[config.mk]
export PLATFORM = asap7
export DESIGN_NAME = stage3
export DESIGN_NICKNAME = d
export VERILOG_FILES = /design/src/rtl/stage3.sv
export SDC_FILE = /design/constraint.sdc
export NUM_CORES = 1
export LEC_CHECK = 0
export ABC_AREA = 1
export BUFFER_PORTS_ARGS = -buffer_cell BUFx2_ASAP7_75t_R
export CAP_MARGIN = 20
export CORE_MARGIN = 1.2
export CORE_UTILIZATION = 40
export CORNER = WC
export DETAILED_ROUTE_END_ITERATION = 7
export GPL_ROUTABILITY_DRIVEN = 0
export HOLD_SLACK_MARGIN = 10.0
export PLACE_DENSITY_LB_ADDON = 0.08
export SKIP_LAST_GASP = 1
export SYNTH_ARGS = -nofsm -noshare
export SYNTH_HDL_FRONTEND = slang
export SYNTH_SLANG_ARGS = --single-unit
[constraint.sdc]
# times in ps, capacitances in fF
create_clock -name clk -period 760 [get_ports clk]
set_clock_uncertainty 20 [all_clocks]
set_input_delay 152 -clock clk [delete_from_list [all_inputs] [get_ports clk]]
set_output_delay 152 -clock clk [all_outputs]
set_load 2 [all_outputs]
[src/rtl/stage3.sv]
// stage3: RV32I execute stage; ALU, branch resolve and EX/MEM pipeline registers.
// Define STAGE3_MUL_EN to build the iterative shift-add multiplier and its stall.
module stage3 (
  input  logic        clk,
  input  logic        rst_n,
  input  logic        idexValid,
  input  logic [31:0] idexPc,
  input  logic [31:0] idexData1,
  input  logic [31:0] idexData2,
  input  logic [4:0]  idexRd,
  input  logic [6:0]  idexFunc7,
  input  logic [2:0]  idexFunc3,
  input  logic [63:0] idexExpandInst,
  input  logic [2:0]  idexExCtrl,
  input  logic [2:0]  idexMemCtrl,
  input  logic [1:0]  idexWbCtrl,
  output logic        exStall,
  output logic        exmemValid,
  output logic [31:0] exmemAluResult,
  output logic [31:0] exmemData2,
  output logic [4:0]  exmemRd,
  output logic [31:0] exmemBranchTarget,
  output logic        exmemBranchTaken,
  output logic [2:0]  exmemMemCtrl,
  output logic [1:0]  exmemWbCtrl
);
  // state | meaning
  // IDLE  | single-cycle execute; a MUL in ID/EX loads the multiplier
  // BUSY  | one shift-add iteration per edge, upstream held until the last

  logic [1:0]  alu_op;
  logic [31:0] imm, op_a, op_b, alu_res, sra_res, target;
  logic        taken_dec;
  logic        stall, mul_bubble, mul_done;
  logic [31:0] mul_res;
  logic        nxt_valid, nxt_taken;
  logic [31:0] nxt_res;
  logic [2:0]  nxt_mem;
  logic [1:0]  nxt_wb;
  logic        unused_bits;

  assign alu_op  = idexExCtrl[2:1];
  assign imm     = idexExpandInst[31:0];
  assign op_a    = idexData1;
  assign op_b    = idexExCtrl[0] ? imm : idexData2;
  assign target  = idexPc + imm;
  assign sra_res = $signed(op_a) >>> op_b[4:0];
  assign unused_bits = ^{idexExpandInst[63:32], idexFunc7};

  always_comb begin
    alu_res   = op_a + op_b;
    taken_dec = 1'b0;
    case (alu_op)
      2'b01: begin
        alu_res = op_a - op_b;
        case (idexFunc3)
          3'b000:  taken_dec = (op_a == op_b);
          3'b001:  taken_dec = (op_a != op_b);
          3'b100:  taken_dec = ($signed(op_a) < $signed(op_b));
          3'b101:  taken_dec = ($signed(op_a) >= $signed(op_b));
          3'b110:  taken_dec = (op_a < op_b);
          3'b111:  taken_dec = (op_a >= op_b);
          default: taken_dec = 1'b0;
        endcase
      end
      2'b10, 2'b11: begin
        case (idexFunc3)
          // immediate forms never subtract; bit 5 of funct7 is immediate data there
          3'b000:  alu_res = (alu_op == 2'b10 && idexFunc7[5]) ? op_a - op_b : op_a + op_b;
          3'b001:  alu_res = op_a << op_b[4:0];
          3'b010:  alu_res = {31'b0, $signed(op_a) < $signed(op_b)};
          3'b011:  alu_res = {31'b0, op_a < op_b};
          3'b100:  alu_res = op_a ^ op_b;
          3'b101:  alu_res = idexFunc7[5] ? sra_res : op_a >> op_b[4:0];
          3'b110:  alu_res = op_a | op_b;
          default: alu_res = op_a & op_b;
        endcase
      end
      default: ;
    endcase
  end

`ifdef STAGE3_MUL_EN
  typedef enum logic {IDLE, BUSY} state_t;
  state_t      state, state_nxt;
  logic [31:0] mcand, mplier, acc, acc_step;
  logic [4:0]  count;
  logic        is_mul, last_iter;

  assign is_mul    = idexValid & (alu_op == 2'b10) & (idexFunc7 == 7'b0000001) & (idexFunc3 == 3'b000);
  assign last_iter = (count == 5'd31);
  assign acc_step  = mplier[0] ? acc + mcand : acc;
  assign mul_res   = acc_step;

  always_ff @(posedge clk) begin
    if (!rst_n) state <= IDLE;
    else        state <= state_nxt;
  end

  always_ff @(posedge clk) begin
    if (!rst_n) begin
      mcand  <= '0;
      mplier <= '0;
      acc    <= '0;
      count  <= '0;
    end else if (state == IDLE) begin
      if (is_mul) begin
        mcand  <= op_a;
        mplier <= op_b;
        acc    <= '0;
        count  <= '0;
      end
    end else begin
      acc    <= acc_step;
      mcand  <= mcand << 1;
      mplier <= mplier >> 1;
      count  <= count + 5'd1;
    end
  end

  always_comb begin
    state_nxt  = state;
    stall      = 1'b0;
    mul_bubble = 1'b0;
    mul_done   = 1'b0;
    case (state)
      IDLE: begin
        if (is_mul) begin
          state_nxt  = BUSY;
          stall      = 1'b1;
          mul_bubble = 1'b1;
        end
      end
      BUSY: begin
        if (last_iter) begin
          state_nxt = IDLE;
          mul_done  = 1'b1;
        end else begin
          stall      = 1'b1;
          mul_bubble = 1'b1;
        end
      end
      default: state_nxt = IDLE;
    endcase
  end
`else
  assign stall      = 1'b0;
  assign mul_bubble = 1'b0;
  assign mul_done   = 1'b0;
  assign mul_res    = '0;
`endif

  assign exStall = stall & rst_n;

  // rd and control of a finishing MUL come straight from ID/EX, held by the stall
  always_comb begin
    nxt_valid = idexValid;
    nxt_res   = alu_res;
    nxt_taken = idexValid & idexMemCtrl[2] & taken_dec;
    nxt_mem   = idexValid ? idexMemCtrl : 3'b000;
    nxt_wb    = idexValid ? idexWbCtrl : 2'b00;
    if (mul_bubble) begin
      nxt_valid = 1'b0;
      nxt_taken = 1'b0;
      nxt_mem   = 3'b000;
      nxt_wb    = 2'b00;
    end else if (mul_done) begin
      nxt_valid = 1'b1;
      nxt_res   = mul_res;
      nxt_taken = 1'b0;
    end
  end

  always_ff @(posedge clk) begin
    if (!rst_n) begin
      exmemValid        <= 1'b0;
      exmemAluResult    <= '0;
      exmemData2        <= '0;
      exmemRd           <= '0;
      exmemBranchTarget <= '0;
      exmemBranchTaken  <= 1'b0;
      exmemMemCtrl      <= '0;
      exmemWbCtrl       <= '0;
    end else begin
      exmemValid        <= nxt_valid;
      exmemAluResult    <= nxt_res;
      exmemData2        <= idexData2;
      exmemRd           <= idexRd;
      exmemBranchTarget <= target;
      exmemBranchTaken  <= nxt_taken;
      exmemMemCtrl      <= nxt_mem;
      exmemWbCtrl       <= nxt_wb;
    end
  end
endmodule
==> impl_metrics.json <==
{
  "place_ws_ps": -16.71,
  "hold_buffers": 0,
  "ctsRootBufferMaster": "BUFx8",
  "overflow": 0,
  "die_w_um": 30.47,
  "netlist-cell-type-count": 42,
  "grt_pass1_vias": 26980,
  "start_kind": "input pin",
  "p_int_uw": 412.8,
  "dp_hpwl_mm": 10.90,
  "grtUsageTotal_pct": 15.55,
  "m3WireLength_mm": 5.989,
  "fillers": 4605,
  "wl_m2_mm": 4.151,
  "netSwitchingPower_uw": 386.6,
  "final_cell_mix": "BUFx2 (720), INVx1 (457), NAND2x1 (416)",
  "finalPower_uw": 803.6,
  "setup_violations": 0,
  "total_leakage_power_nw": 4200,
  "grt_max_degree": 59,
  "p_sw_share_pct": 48.11,
  "cap_violations": 0,
  "pwr-share-clk_pct": 13.4,
  "power_density_nw_per_um2": 2120,
  "drive_gt1_share_pct": 35.49,
  "yosys.area_share.simple_pct": 35.40,
  "drc_errors": 0,
  "period_minus_slack_ps": 701.9,
  "critical_path_peak_fanout": 13,
  "maxSlewHeadroom_pct": 18.49,
  "power_frac_comb_pct": 67.9,
  "synth_xor_xnor_area_share_pct": 3.362,
  "layout_commonest_cell": "BUFx2",
  "startpoint": "idexExCtrl[0]",
  "wl_per_cell_um": 3.036,
  "hold_violations": 0,
  "syn_area_um2": 315.2,
  "io_pins": 295,
  "cts_max_level": 3,
  "clkTransAtPathRegs_ps": 37,
  "drtIter0Drc": 419,
  "grt_pass1_wl_mm": 17.10,
  "setup_ws_ps": 58.06,
  "m4_length_mm": 1.506,
  "hold_depth": 2,
  "worst_slew_pin_slew_ps": 260.8,
  "syn_inst": 3091,
  "vias": 30550,
  "port_buffers": 255,
  "fmax_mhz": 1425,
  "numCtsBuffers": 9,
  "synthTopCellsByArea": "OAI21x1 (14%), AOI21x1 (13%), NAND2x1 (12%)",
  "p_seq_share_pct": 18.7,
  "tns_ps": 0,
  "ys_ff_latch": 108,
  "start_util_pct": 40.45,
  "drt-pass1-iter-count": 4,
  "path_class": "in -> reg",
  "final.period_utilization_pct": 92.36,
  "syn_area_per_cell_um2": 0.1020,
  "cts_tree": "built",
  "vias_per_cell": 7.525,
  "synth_comb_area_leader": "compound AO/OA/AOI/OAI gates",
  "nets": 3985,
  "final-max-slew-violation-count": 0,
  "cts_sinks": 108,
  "grt_setup_unrepaired": "false",
  "hold_class": "in -> reg",
  "fp-row-count": 103,
  "crit_end": "exmemAluResult[31]$_SDFF_PN0_",
  "ir_drop_mv": 1.207,
  "syn-num-nets": 3280,
  "synth_top_area_share_pct": 13.54,
  "cp-end-kind": "register",
  "clockBufferDepth": 2,
  "yosys_warnings": 1,
  "antenna_left": 0,
  "wirelength_mm": 12.32,
  "synth-compound-area-share_pct": 39.29,
  "cts-resized-gates": 0,
  "synthFlopType": "DFFHQNx1",
  "synth_fa_ha_area_share_pct": 1.360,
  "critPathArrivalTime_ps": 745,
  "coreArea_um2": 779.4,
  "syn_to_final_growth_pct": 20.26,
  "die_h_um": 30.47,
  "antenna_cells": 0,
  "cts_setup_buffers": 0,
  "status": "complete, no violations",
  "die_area_um2": 928.5,
  "yosysTopAreaCell": "OAI21x1",
  "required_ps": 803,
  "synthArstFlopShare_pct": 0,
  "ys_seq_area_share_pct": 9.990
}
-- synthesized netlist by cell type (3+ instances only) --
cell type and number:
AO21x1 189, BUFx12f 8, NOR2x2 33, OR3x1 27, AO22x1 7, MAJx2 28, OR2x2 3, AOI21x1 363
AO221x1 19, AOI221x1 3, AND2x2 175, NAND2x2 53, BUFx2 98, INVx1 463, BUFx3 18, OA21x2 111
OAI22x1 3, NOR2x1 362, FAx1 3, NAND3x1 20, AOI22x1 17, BUFx4f 4, BUFx6f 7, XNOR2x2 6
OAI21x1 366, OA22x2 14, INVx2 8, AND3x1 46, NAND2x1 418, AOI211x1 7, NOR3x1 33, DFFHQNx1 108
XOR2x2 59
-- cell type report --
| type | count | area (µm²) | share of cell area, % |
|---|---|---|---|
| clock inverters | 5 | 1.443 | 0.3807 |
| well taps | 258 | 7.523 | 1.984 |
| flip-flops and latches | 108 | 31.49 | 8.307 |
| clock buffers | 11 | 2.129 | 0.5615 |
| inverters | 472 | 21.00 | 5.538 |
| tie cells | 1 | 0.04374 | 0.01154 |
| multi-input cells | 2373 | 250.4 | 66.06 |
| repair buffers | 831 | 65.06 | 17.16 |
-- power by group through the flow --
stage | clock network [mW] | registers [mW] | logic (mW)
global route | 0.114 | 0.151 | 0.564
floorplan | 0 | 0.155 | 0.383
finish | 0.108 | 0.150 | 0.546
global placement | 0 | 0.156 | 0.536
detailed placement | 0 | 0.156 | 0.540
CTS | 0.110 | 0.151 | 0.541
-- through the flow --
step	cells	hold slack (ps)	utilization [%]	cell area [µm²]
after global routing	4059	54.70	48.64	379.1
after CTS	4059	55.16	48.64	379.1
after floorplan	3091	134.9	-	315.8
after global placement	4043	163.1	48.18	375.5
final	4059	62.74	48.64	379.1
after detailed placement	4043	163.6	48.18	375.5
-- layer usage --
metal | part of all wire, % | vias to the layer above | global-route usage [%]
M2 | 34 | 16660 | 31.97
M6 | 0.23 | 6 | 0.2521
M3 | 49 | 2073 | 32.34
M4 | 12 | 372 | 6.136
M7 | 0.15 | - | 0.2217
M1 | - | 11430 | -
M5 | 5.1 | 12 | 4.833
-- state kept, by name, indices dropped and copies added (netlist names) --
| signal | flops |
|---|---|
| exmemAluResult | 32 |
| exmemBranchTaken | 1 |
| exmemBranchTarget | 32 |
| exmemData2 | 32 |
| exmemMemCtrl | 3 |
| exmemRd | 5 |
| exmemValid | 1 |
| exmemWbCtrl | 2 |
-- how the worst min path moves through the flow --
stage / slack (ps) / start / end
2_1_floorplan: 135 / idexValid / exmemMemCtrl[0]$_SDFF_PN0_
3_3_place_gp: 163 / idexMemCtrl[1] / exmemMemCtrl[1]$_SDFF_PN0_
3_5_place_dp: 164 / idexMemCtrl[1] / exmemMemCtrl[1]$_SDFF_PN0_
4_1_cts: 55 / idexWbCtrl[0] / exmemWbCtrl[0]$_SDFF_PN0_
5_1_grt: 55 / idexWbCtrl[1] / exmemWbCtrl[1]$_SDFF_PN0_
6_report: 63 / idexMemCtrl[1] / exmemMemCtrl[1]$_SDFF_PN0_
-- critical path, cell delays in order --
cell and delay, ps:
BUFx8 43, INVx8 28, BUFx6f 42, NAND2x1 23
NAND2x1 51, BUFx6f 44, NAND2x1 17, BUFx3 40
OR3x1 52, OR3x1 47, AO21x1 39, NAND2x1 30
AOI21x1 31, NAND2x1 46, OAI21x1 25, AOI21x1 20
-- logic make-up after synthesis --
| family | after synthesis |
|---|---|
| other | 1 |
| adder cells (fa/ha/maj) | 31 |
| XOR/XNOR | 66 |
| flip-flops | 108 |
| AND/OR/NAND/NOR | 1173 |
| AO/OA/AOI/OAI | 1103 |
| buffers and inverters | 609 |
No activity file was read; power rests on OpenSTA's default activity.
